## src/rtl/bus_gate_ctrl.sv

```systemverilog
// bus_gate_ctrl: sequential gate controller for the shared processor bus.
// Drives the per-source tristate enables from the microsequencer's gate
// requests so that at most one source drives in any cycle and a dead cycle
// always separates two different drivers. Also captures the driven bus value
// and counts illegal multi-source requests.
//
// Ports:
//   clk          rising-edge clock
//   rst          synchronous active-high reset
//   req          gate requests, one-hot or zero expected
//   bus_in       resolved bus value (read back)
//   en           registered one-hot-or-zero tristate enables
//   owner        index of the enabled source (valid while en != 0)
//   bus_idle     high when en == 0
//   bus_q        last captured bus value
//   cap_valid    pulse: bus_q updated at the last edge
//   conflict     pulse: multi-hot req sampled at the last edge
//   conflict_cnt saturating count of conflict events
module bus_gate_ctrl #(
  parameter int N_SRC = 4,
  parameter int WIDTH = 16,
  parameter int OW    = (N_SRC > 1) ? $clog2(N_SRC) : 1
) (
  input  logic             clk,
  input  logic             rst,
  input  logic [N_SRC-1:0] req,
  input  logic [WIDTH-1:0] bus_in,
  output logic [N_SRC-1:0] en,
  output logic [OW-1:0]    owner,
  output logic             bus_idle,
  output logic [WIDTH-1:0] bus_q,
  output logic             cap_valid,
  output logic             conflict,
  output logic [7:0]       conflict_cnt
);

  localparam logic [1:0] S_IDLE  = 2'd0;
  localparam logic [1:0] S_DRIVE = 2'd1;
  localparam logic [1:0] S_TURN  = 2'd2;

  logic [1:0]       state_q, state_d;
  logic [N_SRC-1:0] en_q, en_d;
  logic [OW-1:0]    owner_q, owner_d;
  logic [WIDTH-1:0] bus_q_q, bus_q_d;
  logic             cap_valid_q, cap_valid_d;
  logic             conflict_q, conflict_d;
  logic [7:0]       cnt_q, cnt_d;

  logic             req_zero, req_one;
  logic [OW-1:0]    req_idx;

  // Request classification. A power-of-two test (x & (x-1)) == 0 separates
  // ONE from MULTI once ZERO is excluded.
  always_comb begin
    req_zero = (req == '0);
    req_one  = !req_zero && ((req & (req - N_SRC'(1))) == '0);
    req_idx  = '0;
    for (int i = 0; i < N_SRC; i++)
      if (req[i]) req_idx = OW'(i);
  end

  always_comb begin
    state_d     = state_q;
    en_d        = en_q;
    owner_d     = owner_q;
    conflict_d  = 1'b0;
    // Any cycle with a driver ends in a capture, including the final one.
    cap_valid_d = (en_q != '0);
    bus_q_d     = (en_q != '0) ? bus_in : bus_q_q;

    case (state_q)
      S_DRIVE: begin
        if (req != en_q) begin
          en_d = '0;
          if (req_zero) begin
            state_d = S_IDLE;
          end else if (req_one) begin
            // Different single source: insert the dead cycle.
            state_d = S_TURN;
          end else begin
            state_d    = S_IDLE;
            conflict_d = 1'b1;
          end
        end
      end
      default: begin
        // IDLE and TURN behave alike; TURN only exists to hold en low
        // for exactly one cycle between drivers.
        if (req_one) begin
          state_d = S_DRIVE;
          en_d    = req;
          owner_d = req_idx;
        end else begin
          state_d    = S_IDLE;
          conflict_d = !req_zero;
        end
      end
    endcase

    cnt_d = cnt_q;
    if (conflict_d && cnt_q != 8'hFF) cnt_d = cnt_q + 8'd1;
  end

  always_ff @(posedge clk) begin
    if (rst) begin
      state_q     <= S_IDLE;
      en_q        <= '0;
      owner_q     <= '0;
      bus_q_q     <= '0;
      cap_valid_q <= 1'b0;
      conflict_q  <= 1'b0;
      cnt_q       <= '0;
    end else begin
      state_q     <= state_d;
      en_q        <= en_d;
      owner_q     <= owner_d;
      bus_q_q     <= bus_q_d;
      cap_valid_q <= cap_valid_d;
      conflict_q  <= conflict_d;
      cnt_q       <= cnt_d;
    end
  end

  assign en           = en_q;
  assign owner        = owner_q;
  assign bus_idle     = (en_q == '0);
  assign bus_q        = bus_q_q;
  assign cap_valid    = cap_valid_q;
  assign conflict     = conflict_q;
  assign conflict_cnt = cnt_q;

endmodule
```

## config.mk

```make
export PLATFORM = asap7
export DESIGN_NAME = bus_gate_ctrl
export DESIGN_NICKNAME = d
export VERILOG_FILES = /design/src/rtl/bus_gate_ctrl.sv
export SDC_FILE = /design/constraint.sdc
export NUM_CORES = 1
export LEC_CHECK = 0
export ABC_CLOCK_PERIOD_IN_PS = 340
export BUFFER_PORTS_ARGS = -buffer_cell BUFx4_ASAP7_75t_R
export CAP_MARGIN = 20
export CORE_ASPECT_RATIO = 1.2
export CORE_MARGIN = 1
export CORE_UTILIZATION = 37
export CORNER = TC
export DETAILED_ROUTE_END_ITERATION = 6
export SKIP_CTS_REPAIR_TIMING = 1
export SLEW_MARGIN = 0
export SYNTH_ARGS = -nofsm -noshare
export SYNTH_HDL_FRONTEND = slang
export SYNTH_SLANG_ARGS = --single-unit
```

## constraint.sdc

```tcl
# times in ps, capacitances in fF
create_clock -name clk -period 340 [get_ports clk]
set_input_delay 0 -clock clk [delete_from_list [all_inputs] [get_ports clk]]
set_output_delay 0 -clock clk [all_outputs]
set_load 5 [all_outputs]
```

; Yosys cells after proc, flatten, opt, wreduce, memory -nomap -nowiden
; Cells that the tools add are included.
[word_totals]
register_bits = 34
input_bits = 22
output_inout_bits = 33
wordCells = 41
[classes]
add_sub_neg = 2
eq_ne = 4
n_mux = 16
n_bitwise = 2
n_reduce_logical = 10
[op_table]
columns = operator, count
row1 = zero test 4 bit, 3
row2 = 2-to-1 mux 2 bit, 6
row3 = 2-to-1 mux 4 bit, 3
row4 = adder 8 x 1 -> 8 bit (second input constant), 1
row5 = != test 8 bit (second input constant), 1
row6 = 2-to-1 mux 1 bit, 7
row7 = AND 4 bit, 1
row8 = != test 4 bit, 1
row9 = AND reduction 2 bit, 2
row10 = nonzero test 4 bit, 1
row11 = subtractor 4 x 1 -> 4 bit (second input constant), 1
row12 = equality test 2 x 1 -> 1 bit (second input constant), 1
row13 = logical AND 1 bit, 2
row14 = != test 2 bit (second input constant), 1
row15 = nonzero test 2 bit, 1
row16 = zero test 1 bit, 1
row17 = inverter 1 bit, 1

; Logic depth before layout (Yosys ltp)
; Gate-level depths: netlist of the first run.
[depth]
word_depth = 9
depth_mapped = 7
mapped_depth_nobuf = 5

; Least setup slack after synthesis of the first run
; No wires, ideal clock.
[synth_timing]
path_type = register to register
start = register cnt_q[1] (netlist: conflict_cnt[1])
end = register cnt_q[4] (netlist: conflict_cnt[4])
setup_time_ps = 6.8
arrival_ps = 269.9
t_required_ps = 333.2
slack_ps = 63.3
stages_incl_launch_ff = 7
path_buffers = 1
period_less_slack_ps = 276.7
cell_sequence = DFFHQNx1 > OR4x1 > OR5x1 > OA211x2 > BUFx6f > AO21x1 > OA211x2
[synth_between]
elab_chain_len = 2
word_cells_on_any_way = 3
cone_classes = add/sub (1) / eq/ne (1) / reduce/logical (1)
[synth_lines]
columns = element, line_no
row1 = "start, declared", 47  ; logic [7:0] cnt_q, cnt_d;
row2 = "start signal, assigned", 120  ; cnt_q <= cnt_d;
row3 = branches (longest 2 deep; another with adder 8 x 1 -> 8 bit), -
; Parallel ways; which one is timed is not known.
; A chain may end at the register's enable or synchronous reset.

; Worst setup path after layout of the first run
; Ends and elaborated chain as after synthesis.

==> results.md, run 1 <==
* Outcome: finished clean
* Initial Utilization at 38.22%
* Register bit total from synthesis at 34
* Commonest cells after routing, fill and taps aside: BUFx4 (54), BUFx2 (49), INVx1 (36)
* Cell area after synthesis at 22.63 µm²
* Clock Tree Buf Depth at 2
* Number of remaining DRC errors at 0
* Worst hold stages at 5
* Ports at 55
* Worst setup margin at 51.13 ps
* Slew Viols, Final at 0
* R2R Path Start: conflict_cnt[1]$_SDFFE_PP0P_
* DR iter-0 viols at 20
* Layout area overhead at 46.07%
* Crit-path max FO at 9
* Vias at 1798
* Crit. End Element: flop
* Total grt overflow at 0
* Top delay family on crit path: compound AO/OA/AOI/OAI gates
* WL final at 446 µm
* Commonest non-fill, non-tap cell in the layout: BUFx4
* Hold-critical path endpoint: conflict_cnt[5]$_SDFFE_PP0P_
* Netlist cell types at 28
* Hold Vio Cnt, Final at 0
* Clock sink count at 34
* Die area at 96.55 µm²
* Register area share after synthesis at 43.81%
* CTS tree: done
* CTS Buf Count at 5
* Sequential Area at 9.914 µm²
* First-pass DRT Iterations at 3
* Largest net degree at the start of global routing at 35
* Hold WS at 9.732 ps
* Clock latency on the worst-skew pair at 51 ps
* # nets final at 295
* Max incr delay on CP at 64 ps
* Final setup violation count at 0
* Slew @ Worst Pin at 98.60 ps
* Root Driver: BUFx2
* Crit Reg-Reg Endpoint: conflict_cnt[4]$_SDFFE_PP0P_
* Vias in the first global route at 1583
* RSZ-0062 raised after global routing: no
* Avg Cell Area, Syn at 0.1271 µm²
* Min-Delay Startpoint: rst
* Critical path class: flop to flop
* Clk_skew at 4.128 ps
* Cell mode on critical path: OA211x2
* M4 wire length at 28 µm
* Peak Freq at 3462 MHz
* # rows at 31
* Global-route wire length before repair at 702 µm
* Worst path arrival time at 337 ps
* DP HPWL at 316.6 µm
* Die Y at 10.57 µm
* Design Power at 330.3 µW
* DR WL/cell at 1.327 µm
* Hold Path Class: primary input to flop
* GPL Wtd Cong at 0.5194
* Worst-path clk slew at 31 ps
* R2r setup slk at 51 ps
* Pwr Density at 9993 mW/mm²
* CP required at 388 ps
* I/O Buffers at 54
* Slowest-stage cell, CP: DFFHQNx1
* M2 WL at 187 µm
* Critical Path, Cell by Cell: OR4x1 -> OR5x1 -> OA211x2 -> AO21x1 -> OA211x2
* Ant. Diodes at 0
* Antenna viol nets, final at 0
* Startpoint Class: flop
* Relative slew slack at 69.19%
* Yosys warning count at 1
* Cell count after synthesis at 178
* Maxcap violations at 0
* Core Box Area at 59.21 µm²
* GRT Resource Usage Total at 5.595%
* Total negative slack at 0 ps
* Multi-input gate area at 10.12 µm²
* Final worst path period need at 288.9 ps
* Placement Setup Slack at 58.28 ps
* Nets in the synthesized netlist at 200
* M3 wire length at 206 µm
* Share of cells above drive strength 1 at 50.36%
* Worst VDD drop at 1925 µV
* CTS H-Tree Depth at 2
* Final period util at 84.96%
* R2R cell count at 5
* Fillers at 332
* Worst path buffer plus inverter count at 0
* Leak pwr at 29.87 nW
* Avg Vias per Cell at 5.351
* Overall die width at 9.138 µm
-- cell usage after synthesis (all sizes together) --
library cell	count	area (µm²)
OA21	3	0.3062
AND3	7	0.6124
OR3	6	0.5249
DFFHQN	34	9.914
OR2	1	0.08748
AOI21	2	0.2333
MAJ	1	0.1312
NOR2	6	0.5249
OR5	1	0.1166
AO32	1	0.1166
BUF	11	0.9623
NAND3	2	0.3208
AO22	4	0.5249
OA211	19	2.216
NAND2	23	2.012
INV	37	1.633
NOR3	1	0.1604
AND4	1	0.1021
OR4	5	0.5249
XNOR2	5	0.8165
OAI21	3	0.3499
AO21	4	0.3499
AND2	1	0.08748
-- worst max-delay path by stage --
stage	end	start	depth (start not counted)	slack, ps
global route	conflict_cnt[4]$_SDFFE_PP0P_	conflict_cnt[1]$_SDFFE_PP0P_	5	46
floorplan	conflict_cnt[4]$_SDFFE_PP0P_	conflict_cnt[1]$_SDFFE_PP0P_	6	63
detailed placement	conflict_cnt[4]$_SDFFE_PP0P_	conflict_cnt[1]$_SDFFE_PP0P_	5	58
global placement	conflict_cnt[4]$_SDFFE_PP0P_	conflict_cnt[1]$_SDFFE_PP0P_	5	60
finish	conflict_cnt[4]$_SDFFE_PP0P_	conflict_cnt[1]$_SDFFE_PP0P_	5	51
CTS	conflict_cnt[4]$_SDFFE_PP0P_	conflict_cnt[1]$_SDFFE_PP0P_	5	52
-- state kept, by name, indices dropped and copies added (netlist names) --
name	count
conflict_cnt	8
owner	2
cap_valid	1
conflict	1
bus_q	16
state_q	2
en	4
-- worst register-to-register path, stage delays in order (launching register included) --
cell and delay (ps):
DFFHQNx1 64, OR4x1 47, OR5x1 55, OA211x2 57
AO21x1 28, OA211x2 35
-- logic make-up (layout without fill, tap and decap cells) --
logic type	Yosys count	after routing	synth area share, %
XOR/XNOR	5	5	3.608
adder cells (fa/ha/maj)	1	1	0.5799
AO/OA/AOI/OAI	36	36	18.11
flip-flops	34	34	43.81
buffers and inverters	48	144	11.47
AND/OR/NAND/NOR	54	54	22.42
-- layer usage --
layer | track usage [%] | part of all wire, %
M6 | 0 | 0
M7 | 0 | 0
M4 | 2.447 | 6.3
M2 | 12.53 | 42
M3 | 10.05 | 46
M5 | 2.480 | 5.2
-- power by group --
part | switching [mW] | total [mW] | internal, mW
Sequential | 0.00843 | 0.146 | 0.137
Combinational | 0.0562 | 0.111 | 0.0547
Clock | 0.0384 | 0.0738 | 0.0354
Total | 0.103 | 0.330 | 0.227
-- cell type report --
class	count	area share [%]
clock buffer	8	2.294
inverter	37	4.940
multi-input combinational	96	30.61
sequential	34	30.00
tap	62	5.470
timing repair buffer	99	26.69
-- metrics by stage --
stage          cell area [µm²]  cells  utilization (%)
4_1_cts                  29.92    293            50.53
5_1_grt                  33.05    336            55.82
6_report                 33.05    336            55.82
3_3_place_gp             29.16    285            49.25
2_1_floorplan            22.63    178                -
3_5_place_dp             29.16    285            49.25
No activity file was read; power rests on OpenSTA's default activity.
==> inputs of run 2 (changes only) <==
--- a/config.mk
+++ b/config.mk
@@ -5,7 +5,7 @@
 export SDC_FILE = /design/constraint.sdc
 export NUM_CORES = 1
 export LEC_CHECK = 0
-export ABC_CLOCK_PERIOD_IN_PS = 340
+export ABC_CLOCK_PERIOD_IN_PS = 260
 export BUFFER_PORTS_ARGS = -buffer_cell BUFx4_ASAP7_75t_R
 export CAP_MARGIN = 20
 export CORE_ASPECT_RATIO = 1.2
==> constraint.sdc (replaced) <==
# times in ps, capacitances in fF
create_clock -name clk -period 260 [get_ports clk]
set_input_delay 0 -clock clk [delete_from_list [all_inputs] [get_ports clk]]
set_output_delay 0 -clock clk [all_outputs]
set_load 5 [all_outputs]
==> run 2 against run 1 <==
Compared with the run above:
- the flow now finishes with violations (setup timing)
- sequential power grew 30%
- non-clock buffer count grew 9
- setup slack lost 54 ps
- via count grew 4.6%
- utilization grew 1.7 points
- largest power group unchanged
- highest routed layer unchanged
- global-route usage grew 0.15 points
- first-iteration DRC count shrank 10%
- combinational power grew 37%
- fmax grew 9.8%
- register-to-register slack lost 54 ps
==> results.md, run 2 (synthesis results as in run 1) <==
* Peak Freq at 3802 MHz (+9.8%)
* R2R Path Start: en[1]$_SDFFE_PP0P_
* WL final at 478 µm (+7.2%)
* First-pass DRT Iterations at 2 (-1)
* Core Box Area at 59.21 µm² (unchanged)
* Leak pwr at 31.65 nW (+6.0%)
* Worst-path clk slew at 32 ps (about the same)
* DR iter-0 viols at 18 (-10%)
* Ant. Diodes at 0 (unchanged)
* CTS tree: done
* DP HPWL at 325.1 µm (+2.7%)
* Number of remaining DRC errors at 0 (unchanged)
* Total grt overflow at 0 (unchanged)
* M2 WL at 199 µm (+6.4%)
* Overall die width at 9.138 µm (unchanged)
* Pwr Density at 12880 mW/mm² (+29%)
* # nets final at 305 (+3.4%)
* R2r setup slk at -3 ps (-54 ps)
* Outcome: finished with violations
* Die area at 96.55 µm² (unchanged)
* Avg Vias per Cell at 5.434 (+1.5%)
* Maxcap violations at 0 (unchanged)
* Crit. End Element: flop
* Ports at 55 (unchanged)
* Root Driver: BUFx2
* Worst VDD drop at 2317 µV (+20%)
* Final worst path period need at 263.0 ps (-25.87 ps)
* Antenna viol nets, final at 0 (unchanged)
* Critical path class: flop to flop
* Layout area overhead at 50.52%
* Largest net degree at the start of global routing at 35 (unchanged)
* Vias in the first global route at 1570 (-0.82%)
* Worst path arrival time at 311 ps (-25 ps)
* M4 wire length at 29 µm (+3.6%)
* Hold Path Class: primary input to flop
* RSZ-0062 raised after global routing: yes
* Failing checks: setup timing
* Slew Viols, Final at 0 (unchanged)
* Vias at 1880 (+4.6%)
* Max FFs per register at 16 (unchanged)
* DR WL/cell at 1.382 µm (+4.1%)
* Crit-path max FO at 5 (-4)
* Final setup violation count at 1 (+1)
* GPL Wtd Cong at 0.5227 (+0.64%)
* Slew @ Worst Pin at 65.85 ps (-32.75 ps)
* Min-Delay Startpoint: rst
* CTS H-Tree Depth at 2 (unchanged)
* I/O Buffers at 54 (unchanged)
* Relative slew slack at 79.42% (+10 points)
* M3 wire length at 227 µm (+10%)
* Clock latency on the worst-skew pair at 51 ps (about the same)
* Startpoint Class: flop
* Total negative slack at -3.000 ps (-3.000 ps)
* Design Power at 438.8 µW (+33%)
* Hold Vio Cnt, Final at 0 (unchanged)
* Worst setup margin at -3.000 ps (-54.13 ps)
* Commonest non-fill, non-tap cell in the layout: BUFx4
* Initial Utilization at 38.22% (unchanged)
* Clock Tree Buf Depth at 2 (unchanged)
* Clock sink count at 34 (unchanged)
* Setup crit start: en[1]$_SDFFE_PP0P_
* Global-route wire length before repair at 717 µm (+2.1%)
* Share of cells above drive strength 1 at 52.11% (+1.7 points)
* Commonest cells after routing, fill and taps aside: BUFx4 (53), BUFx2 (49), INVx1 (36)
* Fillers at 356 (+7.2%)
* Final period util at 101.2% (+16 points)
* CP required at 308 ps (-80 ps)
* Clk_skew at 4.327 ps (+0.1990 ps)
* # rows at 31 (unchanged)
* Die Y at 10.57 µm (unchanged)
* CTS Buf Count at 5 (unchanged)
* GRT Resource Usage Total at 5.745% (+0.15 points)
run 2: cell types whose count changed in the layout (fill, tap and decap cells not counted):
cell | previous run | this run
BUFx3 | 2 | 10
BUFx8 | 0 | 1
BUFx4 | 54 | 53
BUFx4f | 1 | 2
OA211x2 | 19 | 20
run 2: critical path, cell delays in order (launching register included):
cell	delay (ps)
DFFHQNx1	61
XNOR2x2	38
OR4x2	55
OA211x2	46
AO21x1	25
OA211x2	34
run 2: layout make-up:
type	count	area [µm²]	area share [%]
inverter	37	1.633	4.795
tap	62	1.808	5.308
multi-input combinational	97	10.24	30.05
clock buffer	8	0.7582	2.226
sequential	34	9.914	29.11
timing repair buffer	108	9.710	28.51
run 2: routing by layer:
metal,vias up,share of wire [%],global-route usage [%]
M7,-,0,0
M6,0,0,0
M5,0,4.4,2.524
M4,26,6.1,2.696
M3,80,47,9.824
M2,985,42,13.27
M1,789,-,-
run 2: report_power, final:
group | switching (mW) | total, mW | internal, mW
logic | 0.0761 | 0.152 | 0.0761
registers | 0.0103 | 0.190 | 0.179
clock network | 0.0506 | 0.0969 | 0.0463
run 2: metrics by stage:
| step | area [µm²] | util [%] | std cells | hold WS [ps] | setup WS, ps |
|---|---|---|---|---|---|
| 2_1_floorplan | 22.63 | - | 178 | 9.128 | -7.157 |
| 3_3_place_gp | 30.01 | 50.68 | 294 | 31.64 | 0.2313 |
| 3_5_place_dp | 30.01 | 50.68 | 294 | 31.24 | -1.690 |
| 4_1_cts | 30.76 | 51.96 | 302 | -28.96 | -6.679 |
| 5_1_grt | 34.06 | 57.52 | 346 | 7.858 | -7.902 |
| 6_report | 34.06 | 57.52 | 346 | 10.73 | -3.000 |
run 2: final timing paths:
check,end,cells past startpoint
worst max register to register,conflict_cnt[4]$_SDFFE_PP0P_,5
worst min register to register,conflict_cnt[7]$_SDFFE_PP0P_,1
worst min-delay path,conflict_cnt[5]$_SDFFE_PP0P_,5
worst max-delay path,conflict_cnt[4]$_SDFFE_PP0P_,5
==> inputs of run 3 (changes only) <==
--- a/config.mk
+++ b/config.mk
@@ -14,6 +14,7 @@
 export CORNER = TC
 export DETAILED_ROUTE_END_ITERATION = 6
 export SKIP_CTS_REPAIR_TIMING = 1
+export SKIP_LAST_GASP = 1
 export SLEW_MARGIN = 0
 export SYNTH_ARGS = -nofsm -noshare
 export SYNTH_HDL_FRONTEND = slang
==> run 3 against run 2 <==
Compared with the run above:
- the flow still finishes with violations (setup timing)
- first-iteration DRC count increased by 17%
- via count decreased by 1.1%
- sequential power about the same
- global-route usage unchanged
- cell area unchanged
- sequential share of layout area unchanged
- count of clock-buffer cells in the layout unchanged
- register-to-register slack about the same
- largest power group unchanged
==> results.md, run 3 (synthesis results as in run 1) <==
* Slowest-stage cell, CP: DFFHQNx1
* Commonest cells after routing, fill and taps aside: BUFx4 (53), BUFx2 (49), INVx1 (36)
* Hold Vio Cnt, Final at 0 (unchanged)
* Maxcap violations at 0 (unchanged)
* Switching Fraction at 31.24% (about the same)
* Top delay family on crit path: compound AO/OA/AOI/OAI gates
* Core Box Area at 59.21 µm² (unchanged)
* I/O Buffers at 54 (unchanged)
* Outcome: finished with violations
* Clock sink count at 34 (unchanged)
* Int Pwr at 301.7 µW (about the same)
* Max FFs per register at 16 (unchanged)
* Final setup violation count at 1 (unchanged)
* Max incr delay on CP at 57 ps (-4 ps)
* CTS Buf Count at 5 (unchanged)
* Total grt overflow at 0 (unchanged)
* DP HPWL at 325.1 µm (unchanged)
* WL final at 477 µm (-0.21%)
* Die Y at 10.57 µm (unchanged)
* Worst setup margin at -3.069 ps (-0.06914 ps)
* Leak pwr at 31.67 nW (about the same)
* CTS H-Tree Depth at 2 (unchanged)
* Avg Vias per Cell at 5.376 (-1.1%)
* GRT Resource Usage Total at 5.745% (unchanged)
* Hold Path Class: primary input to flop
* Clock latency on the worst-skew pair at 51 ps (about the same)
* DR WL/cell at 1.379 µm (-0.21%)
* Peak Freq at 3801 MHz (about the same)
* Worst-path clk slew at 30 ps (-2 ps)
* Initial Utilization at 38.22% (unchanged)
* Ant. Diodes at 0 (unchanged)
* Commonest non-fill, non-tap cell in the layout: BUFx4
* # rows at 31 (unchanged)
* Number of remaining DRC errors at 0 (unchanged)
* First-pass DRT Iterations at 2 (unchanged)
* Hold WS at 10.73 ps (+0.003300 ps)
* Startpoint Class: flop
* Clock Tree Buf Depth at 2 (unchanged)
* Critical Path, Cell by Cell: OR4x1 -> OR5x1 -> OA211x2 -> AO21x1 -> OA211x2
* Crit-path max FO at 5 (unchanged)
* Cell mode on critical path: OA211x2
* Final core utilization at 57.52% (unchanged)
* Worst path buffer plus inverter count at 0 (unchanged)
* GPL Wtd Cong at 0.5227 (unchanged)
* Slew @ Worst Pin at 66.72 ps (+0.8703 ps)
* Instance area after placement at 30.01 µm² (unchanged)
* Worst VDD drop at 2323 µV (+0.25%)
* Final period util at 101.2% (about the same)
* Vias in the first global route at 1570 (unchanged)
* Largest net degree at the start of global routing at 35 (unchanged)
* Combinational cell fraction of total power at 34.7% (about the same)
* Layout area overhead at 50.52% (unchanged)
* CTS tree: done
* Failing checks: setup timing
* Antenna viol nets, final at 0 (unchanged)
* Root Driver: BUFx2
* Final worst path period need at 263.1 ps (+0.06914 ps)
* Die area at 96.55 µm² (unchanged)
* Share of cells above drive strength 1 at 52.11% (unchanged)
* Pwr Density at 12880 mW/mm² (about the same)
* Sequential Power Share at 43.2% (about the same)
* Critical path class: flop to flop
* Global-route wire length before repair at 717 µm (unchanged)
* CP required at 308 ps (about the same)
* Worst path arrival time at 311 ps (about the same)
* Clk_skew at 4.450 ps (+0.1234 ps)
* Overall die width at 9.138 µm (unchanged)
* Clock power frac at 22.1% (about the same)
* RSZ-0062 raised after global routing: yes
* Ports at 55 (unchanged)
* Vias at 1860 (-1.1%)
* Crit. End Element: flop
* Post-route cell area at 34.06 µm² (unchanged)
* Relative slew slack at 79.15% (-0.27 points)
* Slew Viols, Final at 0 (unchanged)
* Net load switching power at 137.1 µW (about the same)
* # nets final at 305 (unchanged)
* DR iter-0 viols at 21 (+3)
## run 3: worst min-delay path, stage by stage
cell and delay [ps]:
BUFx2 13, BUFx2 16, BUFx4 25, OR4x1 17
NAND2x1 7
## run 3: layout make-up
| class | instances | area (µm²) |
|---|---|---|
| repair buffers | 108 | 9.710 |
| well taps | 62 | 1.808 |
| multi-input cells | 97 | 10.24 |
| fillers | 356 | 25.15 |
| flip-flops and latches | 34 | 9.914 |
| clock buffers | 8 | 0.7582 |
| inverters | 37 | 1.633 |
## run 3: per-stage QoR
step           TNS (ps)  setup slack, ps  std cells  power, mW
2_1_floorplan    -15.87           -7.157        178     0.2922
3_3_place_gp          0           0.2313        294     0.3365
3_5_place_dp     -2.066           -1.690        294     0.3367
4_1_cts          -8.796           -6.679        302     0.4292
5_1_grt          -17.27           -7.902        346     0.4538
6_report         -3.069           -3.069        346     0.4387
## run 3: power groups by stage
stage / registers [mW] / logic [mW] / clock network [mW]
final: 0.190 / 0.152 / 0.0971
after CTS: 0.190 / 0.141 / 0.0989
after floorplan: 0.196 / 0.0958 / 0
after global routing: 0.191 / 0.159 / 0.104
after detailed placement: 0.197 / 0.140 / 0
after global placement: 0.196 / 0.140 / 0
## run 3: path summary, 6_finish.rpt
kind,startpoint,to,slack (ps),cells past startpoint
hold / removal,rst,conflict_cnt[5]$_SDFFE_PP0P_,11,5
setup / recovery,conflict_cnt[3]$_SDFFE_PP0P_,conflict_cnt[4]$_SDFFE_PP0P_,-3,5
hold reg to reg,conflict_cnt[7]$_SDFFE_PP0P_,conflict_cnt[7]$_SDFFE_PP0P_,57,1
setup reg to reg,conflict_cnt[3]$_SDFFE_PP0P_,conflict_cnt[4]$_SDFFE_PP0P_,-3,5
## run 3: metal layers
layer	GRT usage, %	wire (µm)	vias to the layer above
M3	9.824	226	84
M4	2.696	32	26
M6	0	0	0
M2	13.27	196	961
M5	2.524	21	0
M1	-	-	789
M7	0	0	-
